## config.mk

```make
export PLATFORM = ihp-sg13g2
export DESIGN_NAME = id_ex_stage
export DESIGN_NICKNAME = d
export VERILOG_FILES = /design/src/rtl/mips_pkg.sv /design/src/rtl/alu_ctrl_dec.sv /design/src/rtl/id_ex_stage.sv
export SDC_FILE = /design/constraint.sdc
export NUM_CORES = 1
export LEC_CHECK = 0
export ABC_AREA = 1
export CAP_MARGIN = 5
export CORE_ASPECT_RATIO = 0.9
export CORE_MARGIN = 30
export CORE_UTILIZATION = 40
export CTS_CLUSTER_DIAMETER = 50
export DETAILED_ROUTE_END_ITERATION = 16
export DONT_BUFFER_PORTS = 1
export PLACE_DENSITY = 0.54
export RECOVER_POWER = 25
export SLEW_MARGIN = 0
export SYNTH_ARGS = -nofsm -noshare
export SYNTH_HDL_FRONTEND = slang
export SYNTH_SLANG_ARGS = --single-unit
```

## constraint.sdc

```tcl
create_clock -name clk -period 1.5 [get_ports clk]
set_clock_uncertainty 0.1 [all_clocks]
set_input_delay 0.3 -clock clk [delete_from_list [all_inputs] [get_ports clk]]
set_output_delay 0.3 -clock clk [all_outputs]
set_load 0.05 [all_outputs]
```

## src/rtl/mips_pkg.sv

```systemverilog
// Shared MIPS pipeline definitions: ALU op encodings, ALU class codes and
// R-type funct codes used by the decode and execute stages.
package mips_pkg;

  localparam logic [3:0] ALU_AND = 4'b0000;
  localparam logic [3:0] ALU_OR  = 4'b0001;
  localparam logic [3:0] ALU_ADD = 4'b0010;
  localparam logic [3:0] ALU_SLL = 4'b0100;
  localparam logic [3:0] ALU_SUB = 4'b0110;
  localparam logic [3:0] ALU_SLT = 4'b0111;
  localparam logic [3:0] ALU_NOR = 4'b1100;

  typedef enum logic [1:0] {
    CLASS_ADD   = 2'b00,
    CLASS_SUB   = 2'b01,
    CLASS_RTYPE = 2'b10,
    CLASS_OR    = 2'b11
  } alu_class_e;

  localparam logic [5:0] FUNCT_SLL = 6'b000000;
  localparam logic [5:0] FUNCT_ADD = 6'b100000;
  localparam logic [5:0] FUNCT_SUB = 6'b100010;
  localparam logic [5:0] FUNCT_AND = 6'b100100;
  localparam logic [5:0] FUNCT_OR  = 6'b100101;
  localparam logic [5:0] FUNCT_NOR = 6'b100111;
  localparam logic [5:0] FUNCT_SLT = 6'b101010;

endpackage

```

## src/rtl/alu_ctrl_dec.sv

```systemverilog
// ALU control decoder: maps the 2-bit ALU class and R-type funct onto a 4-bit
// ALU op; unknown R-type functs fall back to add and raise illegal.
module alu_ctrl_dec
  import mips_pkg::*;
(
  input  logic [1:0] alu_class,
  input  logic [5:0] funct,
  output logic [3:0] alu_op,
  output logic       illegal
);

  always_comb begin
    alu_op  = ALU_ADD;
    illegal = 1'b0;
    case (alu_class)
      CLASS_ADD: alu_op = ALU_ADD;
      CLASS_SUB: alu_op = ALU_SUB;
      CLASS_OR:  alu_op = ALU_OR;
      CLASS_RTYPE: begin
        case (funct)
          FUNCT_ADD: alu_op = ALU_ADD;
          FUNCT_SUB: alu_op = ALU_SUB;
          FUNCT_AND: alu_op = ALU_AND;
          FUNCT_OR:  alu_op = ALU_OR;
          FUNCT_SLT: alu_op = ALU_SLT;
          FUNCT_NOR: alu_op = ALU_NOR;
          FUNCT_SLL: alu_op = ALU_SLL;
          default: begin
            alu_op  = ALU_ADD;
            illegal = 1'b1;
          end
        endcase
      end
      default: alu_op = ALU_ADD;
    endcase
  end

endmodule

```

## src/rtl/id_ex_stage.sv

```systemverilog
// ID/EX pipeline register with ALU-op decode at capture, stall/flush control
// and combinational EX/MEM and MEM/WB operand forwarding into the ALU.
module id_ex_stage
  import mips_pkg::*;
#(
  parameter int DATA_W = 32,
  parameter int REG_AW = 5
) (
  input  logic              clk,
  input  logic              rst_n,
  input  logic              stall,
  input  logic              flush,
  input  logic              id_valid,
  input  logic [DATA_W-1:0] id_pc4,
  input  logic [DATA_W-1:0] id_rs_data,
  input  logic [DATA_W-1:0] id_rt_data,
  input  logic [DATA_W-1:0] id_imm,
  input  logic [REG_AW-1:0] id_rs,
  input  logic [REG_AW-1:0] id_rt,
  input  logic [REG_AW-1:0] id_rd,
  input  logic [5:0]        id_funct,
  input  logic [1:0]        id_alu_class,
  input  logic              id_alu_src,
  input  logic              id_reg_dst,
  input  logic              id_reg_write,
  input  logic              id_mem_read,
  input  logic              id_mem_write,
  input  logic              id_mem_to_reg,
  input  logic              id_branch,
  input  logic              exmem_reg_write,
  input  logic [REG_AW-1:0] exmem_rd,
  input  logic [DATA_W-1:0] exmem_result,
  input  logic              memwb_reg_write,
  input  logic [REG_AW-1:0] memwb_rd,
  input  logic [DATA_W-1:0] memwb_result,
  output logic [DATA_W-1:0] alu_in1,
  output logic [DATA_W-1:0] alu_in2,
  output logic [3:0]        alu_op,
  output logic [DATA_W-1:0] ex_store_data,
  output logic [REG_AW-1:0] ex_dst,
  output logic [DATA_W-1:0] ex_pc4,
  output logic              ex_valid,
  output logic              ex_illegal,
  output logic              ex_reg_write,
  output logic              ex_mem_read,
  output logic              ex_mem_write,
  output logic              ex_mem_to_reg,
  output logic              ex_branch
);

  logic [3:0]        dec_op;
  logic              dec_illegal;
  logic              dec_sll;
  logic [DATA_W-1:0] rs_data_q;
  logic [DATA_W-1:0] rt_data_q;
  logic [DATA_W-1:0] imm_q;
  logic [REG_AW-1:0] rs_q;
  logic [REG_AW-1:0] rt_q;
  logic              alu_src_q;
  logic              sll_q;
  logic [DATA_W-1:0] fwd_rs;
  logic [DATA_W-1:0] fwd_rt;

  alu_ctrl_dec u_alu_ctrl_dec (
    .alu_class (id_alu_class),
    .funct     (id_funct),
    .alu_op    (dec_op),
    .illegal   (dec_illegal)
  );

  assign dec_sll = (id_alu_class == CLASS_RTYPE) && (id_funct == FUNCT_SLL);

  // A bubble (flush, or capture with id_valid low) clears every control bit so
  // nothing downstream is written; its data fields are simply don't-care.
  always_ff @(posedge clk or negedge rst_n) begin
    if (!rst_n) begin
      ex_pc4        <= '0;
      rs_data_q     <= '0;
      rt_data_q     <= '0;
      imm_q         <= '0;
      rs_q          <= '0;
      rt_q          <= '0;
      ex_dst        <= '0;
      alu_op        <= '0;
      alu_src_q     <= 1'b0;
      sll_q         <= 1'b0;
      ex_valid      <= 1'b0;
      ex_illegal    <= 1'b0;
      ex_reg_write  <= 1'b0;
      ex_mem_read   <= 1'b0;
      ex_mem_write  <= 1'b0;
      ex_mem_to_reg <= 1'b0;
      ex_branch     <= 1'b0;
    end else if (flush) begin
      alu_op        <= ALU_ADD;
      alu_src_q     <= 1'b0;
      sll_q         <= 1'b0;
      ex_valid      <= 1'b0;
      ex_illegal    <= 1'b0;
      ex_reg_write  <= 1'b0;
      ex_mem_read   <= 1'b0;
      ex_mem_write  <= 1'b0;
      ex_mem_to_reg <= 1'b0;
      ex_branch     <= 1'b0;
    end else if (!stall) begin
      ex_pc4        <= id_pc4;
      rs_data_q     <= id_rs_data;
      rt_data_q     <= id_rt_data;
      imm_q         <= id_imm;
      rs_q          <= id_rs;
      rt_q          <= id_rt;
      ex_dst        <= id_reg_dst ? id_rd : id_rt;
      alu_op        <= id_valid ? dec_op : ALU_ADD;
      alu_src_q     <= id_valid & id_alu_src;
      sll_q         <= id_valid & dec_sll;
      ex_valid      <= id_valid;
      ex_illegal    <= id_valid & dec_illegal;
      ex_reg_write  <= id_valid & id_reg_write;
      ex_mem_read   <= id_valid & id_mem_read;
      ex_mem_write  <= id_valid & id_mem_write;
      ex_mem_to_reg <= id_valid & id_mem_to_reg;
      ex_branch     <= id_valid & id_branch;
    end
  end

  // EX/MEM is the younger producer so it wins over MEM/WB; $zero never forwards.
  always_comb begin
    fwd_rs = rs_data_q;
    if (exmem_reg_write && (exmem_rd != '0) && (exmem_rd == rs_q))
      fwd_rs = exmem_result;
    else if (memwb_reg_write && (memwb_rd != '0) && (memwb_rd == rs_q))
      fwd_rs = memwb_result;

    fwd_rt = rt_data_q;
    if (exmem_reg_write && (exmem_rd != '0) && (exmem_rd == rt_q))
      fwd_rt = exmem_result;
    else if (memwb_reg_write && (memwb_rd != '0) && (memwb_rd == rt_q))
      fwd_rt = memwb_result;
  end

  assign alu_in1       = sll_q ? fwd_rt : fwd_rs;
  assign alu_in2       = sll_q ? '0 : (alu_src_q ? imm_q : fwd_rt);
  assign ex_store_data = fwd_rt;

endmodule

```

==> run summary, run 1 <==
In the synthesized netlist the dominant register cell turns out to be sg13g2_dfrbpq_1. The checks that failed: negative hold slack, max-fanout violations, negative setup slack. The run gives 0 as the number of max-slew violations in the final report.

For this design, the slowest cell found on the critical path is sg13g2_dfrbpq_2. TritonCTS built the clock tree. The tools report the worst-skew pair later-pin latency as 380 ps. The run gives 0.6103 as the final core area utilization. The area of the die was 68520 µm². The tools report the number of max-cap violations as 0. The tools report the initial standard-cell utilization of the core as 0.4058.

The run gives 0.309 as the clock network fraction of total power. Clock-pin slew was measured on the worst setup and hold paths at 30 ps. Timing would allow up to 0.4882 GHz. The actual slew at the worst max-slew pin works out to 276.2 ps. The most frequent standard cell in the layout excluding fill and tap cells was sg13g2_nand3_1. The count of port buffers added during placement works out to 0. The worst path needs 2049 ps of the cycle, external delays included.

Area growth from synthesis to final layout: 50.37%. The kind of capture point of the worst setup path was an output port. For the wire length the detailed router placed on Metal2, the log shows 27270 µm.

The tools report the post-placement cell count as 1147. The worst IR drop on VDD is 0.01052 V, and the count of buffering cells on the critical path with inverters included is 3. The hold violation count in the final report was 53; the critical path required time was 1100 ps. The logs give 0.4696 for the sequential cell area fraction in the yosys report and 0 for the remaining design rule violation count. In this run the remaining antenna-violating nets after routing total 0.

Setup repair after global routing could not meet its margin everywhere. The fraction of power spent switching nets works out to 0.2580. The share of the cycle needed by the critical path after routing is 1.366. Across all layers, the routed design uses 8414 vias.

The worst setup path is of the flip-flop to output port kind. The post-synthesis net count was 1250. The first global-routing pass estimated 75380 µm of wire.

The run gives -43.59 ps as the final-layout worst hold slack. The vias per cell was 5.993. For the largest buffer count on any clock path, the log shows 3. For the static leakage, the log shows 1256 nW.

First-iteration detailed-routing DRC count: 498. The total detailed-routing wirelength was 53740 µm; the power dissipated by switching net loads was 3.894 mW. Internal power consumption: 11.20 mW.

The maximum cell stage delay along the critical path is 200 ps, and the largest net degree at the start of global routing is 152. The synthesized design contains 156 register bits. The tools report the clock root buffer as sg13g2_buf_8. A synthesized cell averages 16.10 µm². The global-route congestion overflow total was 0; the share of post-route cells with drive strength above 1 was 0.3013.

Row generation in the floorplan step produced 50 rows. The run gives 0.448 as the sequential share of power. The run gives 1 as the number of warnings reported in the yosys synthesis log. The critical path goes through xor2_1, nor2_1, nor2b_2, nand2_2, buf_4, buf_8, nand3_1, nand2_2, a21oi_2, buf_8.

The setup TNS is -45430 ps, and the number of iterations in the first detailed-routing pass is 4. For the via count of the first global-routing pass, the log shows 9014. OpenSTA, run right after detailed placement, puts the worst setup slack at -346.3 ps. In the final design database the tool counted 1641 nets. In the detailed route, the total length drawn on Metal4 is 801 µm.

The share of total power in combinational logic was 0.243. The tools report the unique cell type count in the Yosys netlist as 25. Signal routing reaches up to Metal4. The logs give 0.1011 for the total track usage and 440 ps for the register-to-register setup slack. In this run the worst hold path is classified as input port to async pin. The library cells used most frequently in the layout, excluding fill and tap cells, are sg13g2_nand3_1 (187), sg13g2_dlygate4sd3_1 (165), sg13g2_dfrbpq_1 (146). The core region is 40100 µm². The logs give 49 for the clock buffer count from CTS and 156 for the clock sink count. The run finished, with violations left. The logs give 16270 µm² for the netlist area before placement and 1933 for the number of fill cells. The run gives -548.5 ps as the final worst-path setup slack. The tools report the initial antenna violation count as 0. Setup violations remaining at the end of the flow were counted as 96.

Along the worst path, the maximum fanout reaches 5. For this floorplan the total number of well-tap instances is 0. STA puts the critical path data arrival time at 1650 ps. The number of inserted diodes was 0. The synthesized instance count is 1011, and the placer congestion estimate is 0.6249. On the critical path the largest part of the delay comes from simple AND/OR/NAND/NOR gates. The kind of launch point of the worst setup path is a flip-flop. Dividing total power by cell area gives a power density of 616.8 nW/µm². Number of max-fanout violations in the final report: 1. The die boundary height was 251.4 µm. The tools report the H-tree depth reported by CTS as 5.

After detailed routing, the average wire length per cell comes to 38.28 µm. The post-layout instance count excluding filler cells is 1404. The tools report the worst slew margin relative to its limit as 0.8898. The tools report the total I/O pin count as 383. The routed design uses 25670 µm of Metal3 wire. The die span in x was 272.6 µm. For the half-perimeter wire length after detailed placement, the log shows 41710 µm.
## repair_timing
item	in CTS	in global routing
hold endpoints to repair	160	9
resized for setup	99	39
hold buffers	158	7
endpoints found under the setup margin	96	97
setup buffers	15	25
pin swaps	31	24
## metal layers
| layer | vias to the layer above | GRT usage |
|---|---|---|
| Metal3 | 124 | 0.1741 |
| Metal5 | - | 0 |
| Metal4 | 0 | 0 |
| Metal1 | 4281 | - |
| Metal2 | 4009 | 0.2362 |
## worst paths after layout
| path | start | end | depth (start not counted) |
|---|---|---|---|
| setup / recovery | rt_q[0] | alu_in2[26] | 10 |
| hold / removal | rst_n | imm_q[27] | 0 |
| setup reg to reg | ex_dst[0] | ex_dst[0] | 3 |
| hold reg to reg | rs_data_q[26] | rs_data_q[26] | 1 |
| max in group asynchronous | rst_n | ex_pc4[11] | 1 |
| min in group clk | flush | sll_q | 3 |
## cells in the mapped netlist, types with 12 or more instances
library cell | number | area (µm²)
sg13g2_buf_1 | 40 | 290.3
sg13g2_nand3_1 | 187 | 1696
sg13g2_nor2_1 | 18 | 130.6
sg13g2_xnor2_1 | 12 | 174.2
sg13g2_dfrbpq_1 | 156 | 7642
sg13g2_nand2_1 | 155 | 1125
sg13g2_buf_2 | 18 | 163.3
sg13g2_nand2_2 | 56 | 609.6
sg13g2_o21ai_1 | 46 | 417.3
sg13g2_mux2_1 | 138 | 2504
sg13g2_inv_1 | 95 | 517.1
sg13g2_a21oi_1 | 47 | 426.4
## power by group through the flow
stage | clock (mW) | sequential, mW | combinational (mW)
after floorplan | 0 | 6.68 | 1.94
after global placement | 0 | 6.79 | 3.11
after detailed placement | 0 | 6.78 | 3.14
after CTS | 4.71 | 6.76 | 3.56
after global routing | 4.90 | 6.81 | 3.87
final | 4.66 | 6.76 | 3.67
## cell families after synthesis
family,count (synthesis),share of synthesized area
AND/OR/NAND/NOR,428,0.2260
buffers and inverters,166,0.07359
flip-flops,156,0.4696
multiplexers,138,0.1539
AO/OA/AOI/OAI,103,0.05908
XOR/XNOR,20,0.01784
## final cells by class
type,instances,area [µm²],share of cell area
clock inverters,4,21.77,0.0008897
multi-input cells,689,7891,0.3225
repair buffers,410,6664,0.2723
inverters,96,729.4,0.02981
clock buffers,49,1504,0.06147
flip-flops and latches,156,7660,0.3130
## metrics by stage
step	instance area [µm²]	power (mW)	hold WS, ps
after CTS	23950	15.03	1.839
final	24470	15.09	-43.59
after floorplan	16650	8.622	199.1
after detailed placement	19200	9.913	209.6
after global routing	24470	15.59	6.567
after global placement	19190	9.901	209.0
No activity file was read; power rests on OpenSTA's default activity.
==> run 2, diff against run 1 <==
- RECOVER_POWER: 25 -> 50
==> run 2 against run 1 <==
- design area decreased by 0.36%
- final cell count unchanged
- register-to-register slack about the same
- combinational power barely moved
- sequential share of layout area is 0.11 points higher
- critical endpoint unchanged
- clock power hardly changed
- critical path depth stayed put
- sequential power about the same
- the flow still finishes with violations (negative hold slack, max-fanout violations, negative setup slack)
- via count about the same
- sequential cell count did not move
- highest routed layer unchanged
==> run summary, run 2 (synthesis gave the netlist of run 1 again) <==
The run finished, with violations left. The final reports fail on negative hold slack, max-fanout violations, negative setup slack. After detailed routing, the total wire length is 53770 µm.

The run gives 0.309 as the clock network fraction of total power. The first-iteration detailed-routing DRC count came out at 497. The congestion estimate from routability-driven global placement came to 0.6249. The critical path required time came out at 1100 ps. The tools report the total track usage as 0.1011.

For the number of max-cap violations, the log shows 0. The final-layout worst hold slack is -43.40 ps. The final core area utilization is 0.6081. Endpoint arrival time on the critical path: 1650 ps. The worst hold path belongs to the class input port to async pin.

Counting every sink on the clock net gives 156. Cell internal power was estimated by the tool at 11.19 mW. Kind of launch point of the worst setup path: a flip-flop.

Static timing analysis puts the maximum clock frequency at 0.4881 GHz. Including well taps, the total number of placed cells is 1147. In this run the standard cell core region covers 40100 µm². The tools report the reg-to-reg critical path startpoint as ex_dst[0]. Setup repair after global routing could not meet its margin everywhere. The worst path needs 2049 ps of the cycle, external delays included. Area growth from synthesis to final layout: 49.83%. The via total after detailed routing was 8417; the share of the cycle needed by the critical path after routing was 1.366. Once layout is done, the placed cells without fillers occupy 24380 µm².

Kind of capture point of the worst setup path: an output port. The repair_antennas step left the layout with diodes totalling 0. The register-to-register setup slack is 440 ps. The worst-skew pair later-pin latency came out at 380 ps.

The first global-routing pass estimated 75380 µm of wire. Fill cells in the final layout number 1942. The first TritonRoute pass finished after 4 iterations.

Leaving out fill and tap cells, the most frequent cell in the layout is sg13g2_nand3_1. The die span in x is 272.6 µm, and the largest fanout on the critical path is 5. The hold violation count in the final report came out at 53. The critical path starts at rt_q[0].

The library cells used most frequently in the layout, excluding fill and tap cells, are sg13g2_nand3_1 (187), sg13g2_dlygate4sd3_1 (165), sg13g2_dfrbpq_1 (146). Buffers placed on the I/O ports in this run total 0. The run gives 3 as the largest buffer count on any clock path. The tools report the post-placement setup slack as -346.3 ps.

The global-route congestion overflow total was 0; the initial antenna violation count was 0. The final worst-path setup slack is -548.9 ps. For this run, the number of standard cells in the final layout without fillers is 1404. Initial standard-cell utilization of the core: 0.4058. For the number of max-fanout violations in the final report, the log shows 1. The power dissipated by switching net loads is 3.891 mW. In this run the power density over the cells is 618.5 nW/µm².

The worst slew margin relative to its limit is 0.8896. The static leakage was 1258 nW. The average wire per cell in the routed design is 38.29 µm.

The area of the die is 68520 µm². The final layout contains 1641 nets. The tools report the worst IR drop on VDD as 0.009035 V. During I/O placement, the number of pins put on the boundary was 383.

The share of post-route cells with drive strength above 1 is 0.2970, and the half-perimeter wire length after detailed placement is 41710 µm. The fraction of power spent switching nets is 0.2580. Counting cells, the worst reg-to-reg path comes to 3. The capturing point of the worst reg2reg path was ex_dst[0]. The post-layout total power is 15.08 mW. The tools report the H-tree depth reported by CTS as 5. The type of the worst setup path was flip-flop to output port.

The clock root buffer is sg13g2_buf_8. The logs give 0.242 for the share of total power in combinational logic and 96 for the number of setup violations in the final report. The largest net degree at the start of global routing is 152, and the clock slew at the register clock pins of the worst setup and hold paths is 30 ps. In the routed layout, each cell is associated on average with a via count of 5.995.

At the pin with the least slew margin, the transition time is 276.7 ps. The tools report the via count of the first global-routing pass as 9014. The number of cell rows is 50.

TritonCTS built the clock tree. The placed instances occupy a cell area of 19200 µm². After routing, the total negative slack on setup checks comes to -45430 ps.

The tools report the remaining design rule violation count as 0. Sequential share of power: 0.449. Die boundary height: 251.4 µm. The number of max-slew violations in the final report was 0. The tools report the clock buffer count from CTS as 49.

In this run the remaining antenna-violating nets after routing total 0. During tapcell insertion the tool placed 0 well taps.
[run 2: cell count changes in the layout (fill, tap and decap cells not counted)]
cell          change
sg13g2_buf_4      -1
sg13g2_buf_1      +6
sg13g2_buf_8      -5
[run 2: repair_timing]
action | in CTS | in global routing
pin swaps | 31 | 24
setup endpoints to repair | 96 | 97
setup buffers | 15 | 25
resized for setup | 99 | 39
endpoints found under the hold margin | 160 | 9
hold buffers | 158 | 7
[run 2: worst max-delay path, cell delays in order (launching register included)]
cell and delay [ps]:
sg13g2_dfrbpq_2 200, sg13g2_xor2_1 110, sg13g2_nor2_1 80, sg13g2_nor2b_2 120, sg13g2_nand2_2 150, sg13g2_buf_4 140
sg13g2_buf_8 80, sg13g2_nand3_1 70, sg13g2_nand2_2 90, sg13g2_a21oi_2 110, sg13g2_buf_8 120
[run 2: power groups by stage]
stage | sequential (mW) | combinational [mW] | clock [mW]
after floorplan | 6.68 | 1.94 | 0
after global placement | 6.79 | 3.11 | 0
after detailed placement | 6.78 | 3.14 | 0
after CTS | 6.76 | 3.56 | 4.71
after global routing | 6.81 | 3.86 | 4.90
final | 6.76 | 3.65 | 4.66
[run 2: cell type report]
type                    instances  area, µm²  share of cell area
clock buffers                  49       1504             0.06169
clock inverters                 4      21.77           0.0008930
inverters                      96      729.4             0.02992
multi-input cells             689       7891              0.3236
flip-flops and latches        156       7660              0.3142
repair buffers                410       6575              0.2697
[run 2: layer usage]
metal	wire, µm	GRT usage	vias to the layer above	share of wire
Metal1	-	-	4281	-
Metal2	27270	0.2362	4012	0.51
Metal3	25680	0.1741	124	0.48
Metal4	814	0	0	0.015
Metal5	0	0	-	0
[run 2: how the worst max path moves through the flow]
stage,to
after floorplan,alu_in1[1]
after global placement,alu_in1[28]
after detailed placement,alu_in1[27]
after CTS,alu_in1[9]
after global routing,alu_in2[26]
final,alu_in2[26]
==> run 3, diff against run 2 <==
- ABC_AREA: 1 -> unset
==> run 3 against run 2 <==
- the run still ends with negative hold slack, max-fanout violations, negative setup slack unresolved
- critical path depth rose by 1
- area after synthesis rose by 9.9%
- synthesized cell count rose by 16%
- highest routed layer is now Metal5
==> run summary, run 3 <==
The clock root buffer was sg13g2_buf_8. For the clock buffer count from CTS, the log shows 49. The total track usage was 0.1130; the actual slew at the worst max-slew pin was 290.7 ps. The startpoint identified for the worst register-to-register timing path is alu_op[1]. The logs give 1 for the number of max-fanout violations in the final report and 1175 for the synthesized instance count.

The run gives 104 as the number of setup violations in the final report. Entering global routing, the biggest net connects 157 pins. The maximum cell stage delay along the critical path is 200 ps.

The clock reaches the later pin of the worst-skew pair after 380 ps. In this run the critical register-to-register path is captured at alu_op[1]. For this run, the leading register cell type out of synthesis is sg13g2_dfrbpq_1.

Data on the critical path is required at its endpoint by 1100 ps. Registers take 7655 µm². For the total detailed-routing wirelength, the log shows 65820 µm.

Once detail routing completed, the nets flagged for antenna violations numbered 0. For the sequential cell area fraction in the yosys report, the log shows 0.4272. Leaving out fill and tap cells, the most frequent cell in the layout is sg13g2_dlygate4sd3_1. For this design the total switching power over the nets is 4.195 mW. Summing over every cut layer, the via total after detailed routing is 10760.

The count of port buffers added during placement is 0, and the internal power consumption is 11.40 mW. The signal on the critical path passes through buf_1, nand2_2, a221oi_1, buf_2, and2_2, buf_16, buf_2, buf_8, a22oi_1, o21ai_1, buf_8. The path class of the tightest hold or removal check is input port to async pin. The longest clock path from root to sink contains 3 buffers. For the number of warnings reported in the yosys synthesis log, the log shows 1. The final reports fail on negative hold slack, max-fanout violations, negative setup slack. The run gives 4 as the number of iterations in the first detailed-routing pass. The vias per cell is 6.720. Setup slack on the worst reg-to-reg path comes out at 400 ps.

For this run the aggregate overflow at the end of global routing stands at 0. The share of the cycle needed by the critical path after routing is 1.438. The flow ran to the end, but the final reports show violations.

Dividing the detail-routed wire length by the instance count gives 41.11 µm. The area growth from synthesis to final layout works out to 50.42%. Biggest area consumer among synthesized cells: sg13g2_dfrbpq_1.

The initialized floorplan defines 53 standard-cell rows. Share of total power in combinational logic: 0.269. The run gives 0.6044 as the final core area utilization. The leading cell type by number of instances after synthesis is sg13g2_dfrbpq_1. From bottom edge to top edge, the die measures 260.6 µm. The congestion estimate from routability-driven global placement came to 0.6118. The logs give 1414 for the post-synthesis net count and 0 for the number of inserted diodes. The fmax is 0.4637 GHz, and the clock slew at the register clock pins of the worst setup and hold paths is 30 ps. The die span in x is 282.9 µm, and the worst IR drop on VDD is 0.007650 V. The detailed router finished its first iteration with 839 violations. Initial standard-cell utilization of the core: 0.4018.

The sequential share of power is 0.427. Half-perimeter wire length after detailed placement: 50360 µm. The tools report the number of max-cap violations as 0. The logs give 0 for the number of max-slew violations in the final report and 0 for the remaining design rule violation count.

Counting I/O delays and the setup requirement, the final critical path takes 2157 ps. After filler insertion, the fill cell instance count of the layout stands at 2212. The run gives 1838 as the number of nets in the final layout.

Fraction of power spent switching nets: 0.2689. The share of post-route cells with drive strength above 1 is 0.2673, and the worst slew margin relative to its limit is 0.8841. In the synthesized netlist, the cells that appear most often are sg13g2_dfrbpq_1 (156), sg13g2_nand2_1 (145), sg13g2_o21ai_1 (111). The tools report the final worst-path setup slack as -656.6 ps. The via count of the first global-routing pass was 10810. Tapcell count: 0. Setup repair after global routing could not meet its margin everywhere. The share of the synthesized area in the top cell type came out at 0.4272.

The type of the worst setup path is flip-flop to output port. The floorplan step defined a core boundary enclosing 44520 µm². The logs give -42.54 ps for the final-layout worst hold slack and 9148 µm² for the area occupied by multi-input gates. The post-layout total power is 15.60 mW, and the H-tree depth reported by CTS is 5. The die covers 73740 µm².

For this design, the sink count on the clock tree is 156. During I/O placement, the number of pins put on the boundary was 383. In this run the worst path has a maximum fanout of 7.

The unique cell type count in the Yosys netlist was 28. The worst setup path is captured at an output port. The kind of launch point of the worst setup path was a flip-flop. The clock network fraction of total power is 0.304, and the register bit count reported by yosys is 156. Among all stages on the critical path, the largest delay is contributed by sg13g2_dfrbpq_2. Total power per unit cell area: 579.7 nW/µm².

Global-route wire length before repair: 91900 µm. TritonCTS built the clock tree. The endpoint arrival time on the critical path is 1760 ps, and the number of cell instances on the worst register-to-register path is 3. The top cell types in the final layout, fill and taps aside, are sg13g2_dlygate4sd3_1 (163), sg13g2_dfrbpq_1 (149), sg13g2_buf_8 (143).

For this design the static power due to leakage is 1389 nW. By area the synthesized netlist is led by sg13g2_dfrbpq_1 (43%), sg13g2_mux2_1 (7.5%), sg13g2_nand2_1 (5.9%). After synthesis the cells add up to 17890 µm². The initial antenna violation count is 0, and the hold violation count in the final report is 10. The average instance in the mapped netlist occupies 15.23 µm².
[run 3: changes by cell type after synthesis, sizes merged, moves of 8 or more]
cell and change:
o21ai +65, nand3 -160, and2 +47, or2 +24, nand2 -66, a221oi +54, a22oi +55, nor4 +55
mux2 -64, a21o +91, inv +13, a21oi +8, buf +47
[run 3: worst max-delay path by stage]
| stage | startpoint | endpoint | slack [ps] | cells after the start |
|---|---|---|---|---|
| after floorplan | exmem_rd[0] | alu_in1[31] | -440 | 8 |
| after global placement | memwb_rd[1] | alu_in2[30] | -350 | 7 |
| after detailed placement | memwb_rd[3] | alu_in2[25] | -370 | 8 |
| after CTS | rt_q[3] | alu_in2[30] | -650 | 11 |
| after global routing | rt_q[3] | alu_in2[15] | -800 | 10 |
| final | rt_q[3] | alu_in2[31] | -660 | 11 |
[run 3: what timing repair did]
item                       CTS  global route
hold buffers               160             4
setup buffers               39            21
setup endpoints to repair   96            97
gates resized for setup    142            52
pin swaps                  181            95
hold endpoints to repair   155             5
[run 3: cell families after synthesis]
| group | share of synthesized area |
|---|---|
| and+or+nand+nor | 0.1585 |
| AOI/OAI and AO/OA | 0.2353 |
| muxes | 0.07506 |
| DFF | 0.4272 |
| xor gates and xnor gates | 0.01298 |
| buffers and inverters | 0.09088 |
[run 3: per-stage QoR]
stage / setup TNS (ps) / worst slack (ps) / hold slack (ps) / cells / instance area (µm²)
2_1_floorplan: -17120 / -440.8 / 177.9 / 1175 / 18300
3_3_place_gp: -28080 / -352.3 / 193.1 / 1333 / 20920
3_5_place_dp: -33970 / -365.5 / 196.2 / 1335 / 20930
4_1_cts: -57070 / -647.8 / 8.862 / 1584 / 26540
5_1_grt: -72300 / -802.7 / 0.6433 / 1601 / 26910
6_report: -57660 / -656.6 / -42.54 / 1601 / 26910
[run 3: worst max-delay path, delay by kind of cell, from the launching register on]
family	cells	cell delay, ps
buf+inv	6	630
flops	1	200
simple gates	2	200
compound gates	3	310
[run 3: layer usage]
layer   wire [µm]  track usage  vias up
Metal3      32540       0.2019      398
Metal1          -            -     5113
Metal5         50            0        -
Metal2      30580       0.2505     5238
Metal4       2637     0.004147        9
[run 3: power by group through the flow]
stage          combinational [mW]  clock [mW]  sequential, mW
4_1_cts                      4.06        4.79            6.67
3_3_place_gp                 3.39           0            6.70
3_5_place_dp                 3.41           0            6.69
6_report                     4.19        4.75            6.66
2_1_floorplan                2.15           0            6.61
5_1_grt                      4.40        5.01            6.71
[run 3: final cells by class]
class	count	area share
sequential	156	0.2845
multi-input combinational	793	0.3400
inverter	109	0.02212
timing repair buffer	490	0.2967
clock buffer	49	0.05590
clock inverter	4	0.0008091
